### config.mk
export PLATFORM = ihp-sg13g2
export DESIGN_NAME = multi_stress_monitor
export DESIGN_NICKNAME = d
export VERILOG_FILES = /design/src/rtl/stress_pkg.sv /design/src/rtl/stress_debounce.sv /design/src/rtl/multi_stress_monitor.sv
export SDC_FILE = /design/constraint.sdc
export NUM_CORES = 1
export LEC_CHECK = 0
export ABC_AREA = 1
export BUFFER_PORTS_ARGS = -buffer_cell sg13g2_buf_2
export CORE_MARGIN = 30
export CORE_UTILIZATION = 35
export CTS_CLUSTER_SIZE = 4
export DETAILED_ROUTE_END_ITERATION = 8
export SLEW_MARGIN = 40
export SYNTH_ARGS = -nofsm -noshare
export SYNTH_HDL_FRONTEND = slang
export SYNTH_SLANG_ARGS = --single-unit
### constraint.sdc
create_clock -name i_clk -period 1.8 [get_ports i_clk]
set_input_delay 0.18 -clock i_clk [delete_from_list [all_inputs] [get_ports i_clk]]
set_output_delay 0.18 -clock i_clk [all_outputs]
set_load 0.01 [all_outputs]
### src/rtl/stress_pkg.sv
// Shared types, default thresholds and width helpers for the multi-channel stress monitor.
package stress_pkg;

    typedef enum logic [1:0] {
        CALM  = 2'd0,
        ALERT = 2'd1,
        ALARM = 2'd2
    } stress_level_t;

    localparam int N_CH_DEF       = 3;
    localparam int DEB_CYCLES_DEF = 4;
    localparam int SCORE_W_DEF    = 8;
    localparam int DECAY_DIV_DEF  = 16;
    localparam int ALERT_ON_DEF   = 32;
    localparam int ALERT_OFF_DEF  = 16;
    localparam int ALARM_ON_DEF   = 128;
    localparam int ALARM_OFF_DEF  = 96;

    // Counter width able to hold 0..n-1; never narrower than one bit.
    function automatic int cnt_w(input int n);
        return (n <= 1) ? 1 : $clog2(n);
    endfunction

    localparam int ACT_W_DEF = $clog2(N_CH_DEF + 1);

endpackage

### src/rtl/stress_debounce.sv
// One sensor channel: two-flop synchroniser followed by a stable-run debouncer.
module stress_debounce
    import stress_pkg::*;
#(
    parameter int DEB_CYCLES = DEB_CYCLES_DEF
) (
    input  logic i_clk,
    input  logic i_rst_n,
    input  logic i_sensor,
    output logic o_deb
);

    localparam int              CW       = cnt_w(DEB_CYCLES);
    localparam logic [CW-1:0]   CNT_LAST = CW'(DEB_CYCLES - 1);

    logic          r_s1;
    logic          r_s2;
    logic          r_deb;
    logic [CW-1:0] r_cnt;

    always_ff @(posedge i_clk or negedge i_rst_n) begin
        if (!i_rst_n) begin
            r_s1  <= 1'b0;
            r_s2  <= 1'b0;
            r_deb <= 1'b0;
            r_cnt <= '0;
        end else begin
            r_s1 <= i_sensor;
            r_s2 <= r_s1;
            // Any cycle where the synced level agrees restarts the stability run.
            if (r_s2 == r_deb) begin
                r_cnt <= '0;
            end else if (r_cnt == CNT_LAST) begin
                r_deb <= ~r_deb;
                r_cnt <= '0;
            end else begin
                r_cnt <= r_cnt + 1'b1;
            end
        end
    end

    assign o_deb = r_deb;

endmodule

### src/rtl/multi_stress_monitor.sv
// N-channel stress monitor: debounced activity count drives a leaky saturating score,
// a hysteretic CALM/ALERT/ALARM level and a software-acknowledged sticky alarm flag.
module multi_stress_monitor
    import stress_pkg::*;
#(
    parameter int N_CH       = N_CH_DEF,
    parameter int DEB_CYCLES = DEB_CYCLES_DEF,
    parameter int SCORE_W    = SCORE_W_DEF,
    parameter int DECAY_DIV  = DECAY_DIV_DEF,
    parameter int ALERT_ON   = ALERT_ON_DEF,
    parameter int ALERT_OFF  = ALERT_OFF_DEF,
    parameter int ALARM_ON   = ALARM_ON_DEF,
    parameter int ALARM_OFF  = ALARM_OFF_DEF
) (
    input  logic                         i_clk,
    input  logic                         i_rst_n,
    input  logic [N_CH-1:0]              i_sensor_in,
    input  logic [N_CH-1:0]              i_ch_en,
    input  logic                         i_ack,
    output logic                         o_response,
    output logic [1:0]                   o_level,
    output logic                         o_alarm_latched,
    output logic [SCORE_W-1:0]           o_score,
    output logic [$clog2(N_CH+1)-1:0]    o_active_cnt
);

    localparam int ACT_W = $clog2(N_CH + 1);
    localparam int PW    = cnt_w(DECAY_DIV);

    localparam logic [1:0] ST_CALM  = CALM;
    localparam logic [1:0] ST_ALERT = ALERT;
    localparam logic [1:0] ST_ALARM = ALARM;

    localparam logic [PW-1:0]      PRE_LAST    = PW'(DECAY_DIV - 1);
    localparam logic [SCORE_W-1:0] SCORE_MAX   = '1;
    localparam logic [SCORE_W-1:0] TH_ALERT_ON  = SCORE_W'(ALERT_ON);
    localparam logic [SCORE_W-1:0] TH_ALERT_OFF = SCORE_W'(ALERT_OFF);
    localparam logic [SCORE_W-1:0] TH_ALARM_ON  = SCORE_W'(ALARM_ON);
    localparam logic [SCORE_W-1:0] TH_ALARM_OFF = SCORE_W'(ALARM_OFF);

    logic [N_CH-1:0]    w_deb;
    logic [ACT_W-1:0]   w_act;
    logic [SCORE_W:0]   w_sum;
    logic               w_decay_tick;

    logic [PW-1:0]      r_pre;
    logic [SCORE_W-1:0] r_score;
    logic [1:0]         r_level;
    logic               r_alarm_latched;

    for (genvar g = 0; g < N_CH; g++) begin : g_ch
        stress_debounce #(
            .DEB_CYCLES (DEB_CYCLES)
        ) u_deb (
            .i_clk    (i_clk),
            .i_rst_n  (i_rst_n),
            .i_sensor (i_sensor_in[g]),
            .o_deb    (w_deb[g])
        );
    end

    always_comb begin
        w_act = '0;
        for (int i = 0; i < N_CH; i++) begin
            w_act = w_act + ACT_W'(w_deb[i] & i_ch_en[i]);
        end
    end

    assign w_sum        = {1'b0, r_score} + (SCORE_W + 1)'(w_act);
    assign w_decay_tick = (r_pre == PRE_LAST);

    always_ff @(posedge i_clk or negedge i_rst_n) begin
        if (!i_rst_n) begin
            r_pre <= '0;
        end else if (w_decay_tick) begin
            r_pre <= '0;
        end else begin
            r_pre <= r_pre + 1'b1;
        end
    end

    // Activity has priority over decay; the extra sum bit catches saturation.
    always_ff @(posedge i_clk or negedge i_rst_n) begin
        if (!i_rst_n) begin
            r_score <= '0;
        end else if (w_act != '0) begin
            r_score <= w_sum[SCORE_W] ? SCORE_MAX : w_sum[SCORE_W-1:0];
        end else if (w_decay_tick && (r_score != '0)) begin
            r_score <= r_score - 1'b1;
        end
    end

    always_ff @(posedge i_clk or negedge i_rst_n) begin
        if (!i_rst_n) begin
            r_level <= ST_CALM;
        end else begin
            case (r_level)
                ST_CALM: begin
                    if (r_score >= TH_ALARM_ON)      r_level <= ST_ALARM;
                    else if (r_score >= TH_ALERT_ON) r_level <= ST_ALERT;
                end
                ST_ALERT: begin
                    if (r_score >= TH_ALARM_ON)      r_level <= ST_ALARM;
                    else if (r_score < TH_ALERT_OFF) r_level <= ST_CALM;
                end
                ST_ALARM: begin
                    if (r_score < TH_ALERT_OFF)      r_level <= ST_CALM;
                    else if (r_score < TH_ALARM_OFF) r_level <= ST_ALERT;
                end
                default: r_level <= ST_CALM;
            endcase
        end
    end

    // Setting while the level sits in ALARM both marks entry and masks any ack.
    always_ff @(posedge i_clk or negedge i_rst_n) begin
        if (!i_rst_n) begin
            r_alarm_latched <= 1'b0;
        end else if (r_level == ST_ALARM) begin
            r_alarm_latched <= 1'b1;
        end else if (i_ack) begin
            r_alarm_latched <= 1'b0;
        end
    end

    assign o_response      = (r_level != ST_CALM);
    assign o_level         = r_level;
    assign o_alarm_latched = r_alarm_latched;
    assign o_score         = r_score;
    assign o_active_cnt    = w_act;

endmodule

======== After elaboration in Yosys (flattened, before gate mapping) ========
Index checks and enable logic that the tools add are counted.
operators by class
  $add $sub $neg .......................... 8
  $lt $le $gt $ge ......................... 4
  equality and inequality tests ........... 12
  multiplexer cells ....................... 19
  bitwise operators ....................... 9
  reductions and logical operators ........ 11
operators with widths
  kind                                                  number
  2-to-1 mux 2 bit                                      12
  2-to-1 mux 8 bit                                      3
  adder 8 x 2 -> 9 bit                                  1
  inequality test 3 bit (second input constant)         3
  == test 2 bit (second input constant)                 4
  >= comparator 8 x 6 -> 1 bit (second input constant)  1
  >= comparator 8 bit (second input constant)           1
  < comparator 8 x 5 -> 1 bit (second input constant)   1
  < comparator 8 x 7 -> 1 bit (second input constant)   1
  nonzero test 2 bit                                    4
  nonzero test 8 bit                                    1
  subtractor 8 x 1 -> 8 bit (second input constant)     1
  adder 2 x 1 -> 2 bit (second input constant)          3
  inverter 1 bit                                        6
  case mux 2 bit (3 select lines)                       1
  AND reduction 2 bit                                   3
  adder 4 x 1 -> 4 bit (second input constant)          1
  == test 4 bit (second input constant)                 1
  2-to-1 mux 4 bit                                      1
  bitwise AND 1 bit                                     3
  == test 1 bit                                         3
  AND reduction 3 bit                                   1
  adder 1 x 1 -> 2 bit                                  1
  adder 2 x 1 -> 2 bit                                  1
  other kinds (4)                                       5
storage, ports and cells
  bits in registers ....................... 30
  bits of input ports ..................... 9
  word-level logic and storage cells ...... 79

======== Depth between registers and ports, before layout ========
Gate-level depths: netlist (run 1).
  depth after elaboration ................. 6
  mapped depth ............................ 16

======== Hierarchy ========
Synthesis (run 1) repeated with hierarchy kept, for this count alone.
second synthesis, totals
  cells, all modules ...................... 194
  area total of the unflattened synthesis .. 2,852.2 um2
by module, submodules not included
  module                instances  cells each  area an instance (um2)  seq. area each (um2)
  multi_stress_monitor  1          155         1,894.2                 734.8
  stress_debounce       3          13          319.3                   244.9

======== Worst setup path after synthesis (run 1) ========
Ideal clock, no wire load.
  path kind ............................... register to register
  start ................................... register r_score[1] (netlist: o_score[1])
  end ..................................... register r_score[6] (netlist: o_score[6])
  setup time .............................. 0.117 ns
  arrival time ............................ 1.201 ns
  data required time ...................... 1.683 ns
  setup slack ............................. 0.482 ns
  cell stages (with the launch flop) ...... 17
  path buffers ............................ 0
  period minus slack after synthesis ...... 1.318 ns
  path through ............................ dfrbpq_1 > nor2_1 > inv_1 > nor2_1 > inv_1 > nor2_1 > inv_1 > nor2_1 > inv_1 > nor2_1 > inv_1 > nor2_1 > nor2_1 > a21oi_1 > nor2b_1 > nand2_1 > nand2_1
between the ends
  longest elaborated chain between the ends .. 3
  elaborated cells on any way between the ends .. 8
ends and longest elaborated chain
  item                                                     line                        text
  from (decl)                                              multi_stress_monitor.sv:47  logic [SCORE_W-1:0] r_score;
  from (signal assigned)                                   multi_stress_monitor.sv:87  r_score <= w_sum[SCORE_W] ? SCORE_MAX : w_sum[SCORE_W-1:0];
  from (signal assigned)                                   multi_stress_monitor.sv:89  r_score <= r_score - 1'b1;
  subtractor 8 x 1 -> 8 bit, or another cell as far along  multi_stress_monitor.sv:89
  2-to-1 mux 8 bit, or another cell as far along           multi_stress_monitor.sv:88  end else if (w_decay_tick && (r_score != '0)) begin
  2-to-1 mux 8 bit or nonzero test 2 bit (tied branches)   n/a
Several ways; a longest one is shown, not always the timed one. The select of a mux whose other input is x is not followed.
A chain may end at the register's enable or synchronous reset.

======== Worst setup path in the final report (run 1) ========
  start ................................... register g_ch[2].u_deb.r_deb
  end ..................................... register r_score[3] (netlist: o_score[3])
between the ends
  longest elaborated chain between the ends .. 5
  elaborated cells on any way between the ends .. 7
ends and longest elaborated chain
  item                      line                        text
  from (decl)               stress_debounce.sv:18       logic r_deb;
  from (signal assigned)    stress_debounce.sv:34       r_deb <= ~r_deb;
  bitwise AND 1 bit (*)     multi_stress_monitor.sv:65  w_act = w_act + ACT_W'(w_deb[i] & i_ch_en[i]);
  adder 2 x 1 -> 2 bit (*)  multi_stress_monitor.sv:65
  adder 8 x 2 -> 9 bit      multi_stress_monitor.sv:69  assign w_sum = {1'b0, r_score} + (SCORE_W + 1)'(w_act);
  2-to-1 mux 8 bit          multi_stress_monitor.sv:87
  2-to-1 mux 8 bit          multi_stress_monitor.sv:86  end else if (w_act != '0) begin
Every way passes the cells marked *; elsewhere a longest branch is shown, timed or not.

==> results of run 1 <==
==> state kept, by name (all words and copies together), names as in the netlist <==
signal,flops
g_ch.u_deb.o_deb,3
g_ch.u_deb.r_cnt,6
g_ch.u_deb.r_s1,3
g_ch.u_deb.r_s2,3
o_alarm_latched,1
o_level,2
o_score,8
r_pre,4
==> cell usage after synthesis <==
cell	n	share of area
nand2_1	44	0.11
dfrbpq_1	30	0.52
nor2_1	27	0.070
inv_1	26	0.050
a21oi_1	8	0.026
nand3_1	8	0.026
xnor2_1	8	0.041
nor3_1	7	0.023
o21ai_1	7	0.023
nand2_2	5	0.019
nor2b_1	4	0.013
mux2_1	3	0.019
nand2b_1	3	0.0097
nand4_1	3	0.012
nor2_2	2	0.0077
xor2_1	2	0.010
a21oi_2	1	0.0052
a22oi_1	1	0.0039
buf_1	1	0.0026
or2_1	1	0.0032
==> logic make-up (layout without fill, tap and decap cells) <==
| family | Yosys count | count (layout) | share of synthesized area |
|---|---|---|---|
| simple gates | 104 | 104 | 0.2961 |
| compound gates | 17 | 17 | 0.05741 |
| buf+inv | 27 | 68 | 0.05290 |
| mux | 3 | 3 | 0.01936 |
| xor+xnor | 10 | 10 | 0.05161 |
| flops | 30 | 30 | 0.5226 |
==> per-layer routing <==
layer	vias to the layer above	global-route usage	part of all wire	wire [µm]
Metal3	6	0.06050	0.50	2359
Metal5	-	0	0	0
Metal4	0	0	0.0070	33
Metal1	703	-	-	-
Metal2	556	0.06990	0.49	2342
==> critical path, cell delays in order (launching register included) <==
cell and delay, ns:
dfrbpq_1 0.21, nand2_2 0.08, inv_1 0.04, nand2_1 0.07, nand3_1 0.05, nand2_1 0.09
nor2_2 0.10, nand2_2 0.07, nand2_2 0.05, nand4_1 0.15, nor2_2 0.12, nand3_1 0.26
nand2b_1 0.09, nand2_1 0.06, nand2_1 0.04
==> worst paths after layout <==
| kind | start | end | slack [ns] | cells after the start |
|---|---|---|---|---|
| max in group asynchronous | i_rst_n | g_ch[1].u_deb.o_deb | 1.13 | 3 |
| min in group asynchronous | i_rst_n | o_score[4] | 0.16 | 1 |
| setup / recovery | g_ch[2].u_deb.o_deb | o_score[3] | 0.20 | 14 |
| setup reg to reg | g_ch[2].u_deb.o_deb | o_score[3] | 0.20 | 14 |
| hold / removal | i_sensor_in[1] | g_ch[1].u_deb.r_s1 | 0.04 | 1 |
| hold reg to reg | g_ch[2].u_deb.r_s1 | g_ch[2].u_deb.r_s2 | 0.19 | 0 |
==> layout make-up <==
cell class / count / area [µm²] / area share
clock buffer: 9 / 130.6 / 0.04066
clock inverter: 2 / 10.89 / 0.003388
inverter: 26 / 141.5 / 0.04404
multi-input combinational: 134 / 1194 / 0.3715
sequential: 30 / 1470 / 0.4574
timing repair buffer: 31 / 266.7 / 0.08300
==> through the flow <==
stage | area, µm² | instances | worst slack (ns) | hold WS [ns]
6_report | 3213 | 232 | 0.1961 | 0.04406
5_1_grt | 3213 | 232 | 0.003118 | 0.01711
4_1_cts | 3213 | 232 | 0.1879 | 0.03493
3_5_place_dp | 3072 | 221 | 0.1994 | 0.1842
3_3_place_gp | 3072 | 221 | 0.1644 | 0.1842
2_1_floorplan | 2812 | 191 | 0.4815 | 0.1836
==> where the power goes <==
part / switching (W) / internal [W]
sequential: 0.000130 / 0.00121
clock: 0.000163 / 0.000186
combinational: 0.000496 / 0.000377
==> key figures, run 1 <==
STA
  • Final Hold Fails: 0
  • Unrepaired setup endpoints after global routing: no
  • Slew @ Worst Pin: 0.2699 ns
  • Final Max Tran Viols: 0
  • Final setup fails: 0
  • Max Clk Rate: 623.5 MHz
  • Max-fanout violation count: 0
  • Fin Setup TNS: 0 ns
  • Tcrit/Tclk final: 0.8910
  • Final min period: 1.604 ns
  • Worst Skew: 0.007220 ns
  • Worst rel slew slack: 0.8924

Route
  • DR DRC count: 0
  • Iter 0 DRT Violations: 72
  • Vias/cell: 5.453
  • Detail Route Antenna Nets: 0
  • Drt pass-1 iters: 4
  • Via Count: 1265
  • Final Routed Wirelength: 4735 µm
  • Wire per inst: 20.41 µm

Clock network
  • H-tree Lvls: 3
  • Cts hold-fix bufs: 0
  • Post-CTS sizing: 0
  • Clock root buffer master: buf_4
  • Clk Latency, worst-skew pair: 0.23 ns
  • Clock tree from TritonCTS: built
  • CTS sink count: 30
  • Setup Buffers After CTS: 0
  • Worst-case clock buffer depth: 2
  • CTS clk-pin slew, worst paths: 0.04 ns
  • CTS Buf Count: 9

Outcome
  • Run status: complete, no violations

Final layout
  • Most frequent cells in the layout: 44 x nand2_1, 30 x dfrbpq_1, 28 x inv_1, 27 x nor2_1, 23 x buf_2
  • Fillers: 490
  • Fraction of layout cells with a size suffix above 1: 0.1724
  • Antenna cells: 0
  • Post-layout util: 0.4140
  • Commonest non-fill, non-tap cell in the layout: nand2_1
  • Area growth syn-to-layout: 14.26%
  • Layout Nets: 241

Worst setup path
  • Worst setup EP type: flip-flop
  • Kind of start point of the critical path: flip-flop
  • CP Class: flip-flop to flip-flop
  • CP max FO: 6
  • Crit path DAT: 1.71 ns
  • Required @ worst endpoint: 1.91 ns

Place
  • Routability congestion estimate: 0.4833
  • PortBufs: 22
  • HPWL after DPL: 3714 µm

Yosys
  • Avg Inst Size Synth: 14.72 µm²
  • YS warnings: 1
  • Yosys reg bits: 30
  • Netlist Area Pre-Place: 0.002812 mm²
  • Post-synthesis sequential area ratio: 0.5226
  • Syn nets: 200
  • Cells after synthesis: 191
  • Library cells used by synthesis: 20

Power and ir drop
  • Lkg Pwr: 296.4 nW
  • Total power: 0.002561 W
  • PwrDens: 797.1 mW/mm²
  • Peak VDD IR: 0.005709 V

Hold path
  • Min-Delay Path Class: input port to flip-flop

GRT
  • Total gr overflow: 0
  • Pin count of the biggest net entering global routing: 9
  • Global-route wire length before repair: 7783 µm
  • Number of antenna violations at the first check in global routing: 0
  • Gr usage total: 0.03242
  • Vias in the first global route: 1361

Floorplanning
  • Top Ports: 23
  • Rows: 23
  • Core Area: 0.007762 mm²
  • Chip Width: 149.6 µm
  • TAP cells: 0
  • Die Area: 0.02239 mm²
  • Initial Util: 0.3623
  • Die span in y: 149.6 µm

Run
  • MaxCap Viol Count: 0
Power figures use the tool's default switching activity.
==> run 2: changes to the inputs <==
==> constraint.sdc (replaced) <==
create_clock -name i_clk -period 1.91 [get_ports i_clk]
set_input_delay 0.191 -clock i_clk [delete_from_list [all_inputs] [get_ports i_clk]]
set_output_delay 0.191 -clock i_clk [all_outputs]
set_load 0.01 [all_outputs]
==> run 2 against run 1 <==
Net effect:
- clock skew shrank 0.0013 ns
- die area is the same
- critical path type unchanged
- routed wire length is essentially flat
- sequential share of layout area grew 0.13 points
- largest power group unchanged
- via count shrank 0.79%
==> key figures, run 2 (synthesis gave the netlist of run 1 again) <==
Outcome
  • Run status: complete, no violations

Place
  • HPWL after DPL: 3722 µm (+0.24%)
  • Post-Place Cell Area: 0.003063 mm² (-0.30%)
  • Routability congestion estimate: 0.4838 (+0.10%)
  • PortBufs: 22 (unchanged)
  • Pre-CTS setup slack: 0.3671 ns (+0.1677 ns)

Route
  • WL Metal3: 2329 µm (-1.3%)
  • Wire per inst: 20.51 µm (+0.48%)
  • Via Count: 1255 (-0.79%)
  • Vias/cell: 5.433 (-0.36%)
  • Final Routed Wirelength: 4737 µm (about the same)
  • DR WL Metal4: 51 µm (+55%)
  • Iter 0 DRT Violations: 52 (-28%)
  • DR DRC count: 0 (unchanged)
  • Wire length on Metal2: 2356 µm (+0.60%)
  • Drt pass-1 iters: 4 (unchanged)
  • Detail Route Antenna Nets: 0 (unchanged)

Worst setup path
  • Worst path bufs/invs: 5 (+4)
  • Crit path DAT: 1.63 ns (-0.08 ns)
  • CP max FO: 8 (+2)
  • CP Class: flip-flop to flip-flop
  • Crit-path leading delay family: buffers and inverters
  • Crit path max-delay cell type: dfrbpq_1
  • Most common cell on crit path: inv_1
  • Worst setup EP type: flip-flop
  • Worst path cell trace: nor2_1 -> inv_1 -> nor2_1 -> inv_1 -> nor2_1 -> inv_1 -> o21ai_1 -> nand2_1 -> inv_1 -> buf_1 -> a21oi_1 -> nand2_1 -> nand2_1
  • Delay of the slowest cell on the worst path: 0.24 ns (-0.02 ns)
  • Required @ worst endpoint: 2.02 ns (+0.11 ns)
  • Kind of start point of the critical path: flip-flop

GRT
  • Number of antenna violations at the first check in global routing: 0 (unchanged)
  • Vias in the first global route: 1330 (-2.3%)
  • Global-route wire length before repair: 7639 µm (-1.9%)
  • Total gr overflow: 0 (unchanged)
  • Pin count of the biggest net entering global routing: 9 (unchanged)
  • Gr usage total: 0.03229 (-0.0001353)

STA
  • Final Hold Fails: 0 (unchanged)
  • Unrepaired setup endpoints after global routing: no
  • Max-fanout violation count: 0 (unchanged)
  • Final Max Tran Viols: 0 (unchanged)
  • Tcrit/Tclk final: 0.7982 (-0.09286)
  • PnR worst setup slack: 0.3855 ns (+0.1893 ns)
  • Fin Setup TNS: 0 ns (unchanged)
  • Final min period: 1.525 ns (-0.07935 ns)
  • Final setup fails: 0 (unchanged)
  • Hold slack: 0.05966 ns (+0.01560 ns)
  • Slew @ Worst Pin: 0.2451 ns (-0.02478 ns)
  • Worst rel slew slack: 0.9023 (+0.009882)
  • Max Clk Rate: 655.9 MHz (+5.2%)
  • Worst Skew: 0.005873 ns (-0.001347 ns)

Power and ir drop
  • PwrDens: 751.6 mW/mm² (-5.7%)
  • Lkg Pwr: 296.2 nW (about the same)
  • Peak VDD IR: 0.006238 V (+9.3%)

Final layout
  • Final instance area: 0.003204 mm² (-0.28%)
  • Largest register FFs: 8 (unchanged)
  • Most frequent cells in the layout: 44 x nand2_1, 30 x dfrbpq_1, 28 x inv_1, 27 x nor2_1, 22 x buf_2
  • Fillers: 498 (+1.6%)
  • Antenna cells: 0 (unchanged)
  • Commonest non-fill, non-tap cell in the layout: nand2_1
  • Layout Nets: 240 (-0.41%)
  • Fraction of layout cells with a size suffix above 1: 0.1688 (-0.003583)
  • Area growth syn-to-layout: 13.94%

Clock network
  • Clk Latency, worst-skew pair: 0.22 ns (about the same)
  • CTS Buf Count: 9 (unchanged)
  • Post-CTS sizing: 0 (unchanged)
  • CTS clk-pin slew, worst paths: 0.04 ns (about the same)
  • Clock root buffer master: buf_4
  • H-tree Lvls: 3 (unchanged)
  • Cts hold-fix bufs: 0 (unchanged)
  • CTS sink count: 30 (unchanged)
  • Setup Buffers After CTS: 0 (unchanged)
  • Worst-case clock buffer depth: 2 (unchanged)
  • Clock tree from TritonCTS: built

Floorplanning
  • Chip Width: 149.6 µm (unchanged)
  • Die span in y: 149.6 µm (unchanged)
  • Core Area: 0.007762 mm² (unchanged)
  • TAP cells: 0 (unchanged)
  • Rows: 23 (unchanged)
  • Initial Util: 0.3623 (unchanged)
  • Top Ports: 23 (unchanged)
  • Die Area: 0.02239 mm² (unchanged)

Hold path
  • Min-Delay Path Class: input port to flip-flop

Run
  • MaxCap Viol Count: 0 (unchanged)
==> run 2: path summary, 6_finish.rpt <==
| path | startpoint | end | slack, ns | depth (start not counted) |
|---|---|---|---|---|
| setup / recovery | o_score[1] | o_score[3] | 0.39 | 13 |
| max in group asynchronous | i_rst_n | g_ch[2].u_deb.o_deb | 1.22 | 3 |
| hold reg to reg | g_ch[2].u_deb.r_s1 | g_ch[2].u_deb.r_s2 | 0.19 | 0 |
| setup reg to reg | o_score[1] | o_score[3] | 0.39 | 13 |
| min in group asynchronous | i_rst_n | o_score[7] | 0.22 | 1 |
| hold / removal | i_sensor_in[1] | g_ch[1].u_deb.r_s1 | 0.06 | 1 |
==> run 2: stage by stage <==
| step | cells | util | total power, W |
|---|---|---|---|
| 2_1_floorplan | 191 | - | 0.001822 |
| 3_3_place_gp | 220 | 0.3946 | 0.002099 |
| 3_5_place_dp | 220 | 0.3946 | 0.002107 |
| 4_1_cts | 231 | 0.4128 | 0.002442 |
| 5_1_grt | 231 | 0.4128 | 0.002594 |
| 6_report | 231 | 0.4128 | 0.002408 |
==> run 2: layout make-up <==
type	instances	area, µm²	share of cell area
clock buffer	9	130.6	0.04077
multi-input combinational	134	1194	0.3726
clock inverter	2	10.89	0.003398
sequential	30	1470	0.4587
inverter	26	141.5	0.04417
timing repair buffer	30	257.6	0.08041
==> run 2: metal layers <==
| layer | part of all wire | vias up | track usage |
|---|---|---|---|
| Metal1 | - | 702 | - |
| Metal2 | 0.50 | 545 | 0.07381 |
| Metal3 | 0.49 | 8 | 0.05700 |
| Metal4 | 0.011 | 0 | 0 |
| Metal5 | 0 | - | 0 |
==> run 2: power breakdown <==
group	internal [W]	switching, W	total [W]
Sequential	0.00114	0.000126	0.00127
Combinational	0.000352	0.000466	0.000818
Clock	0.000175	0.000149	0.000324
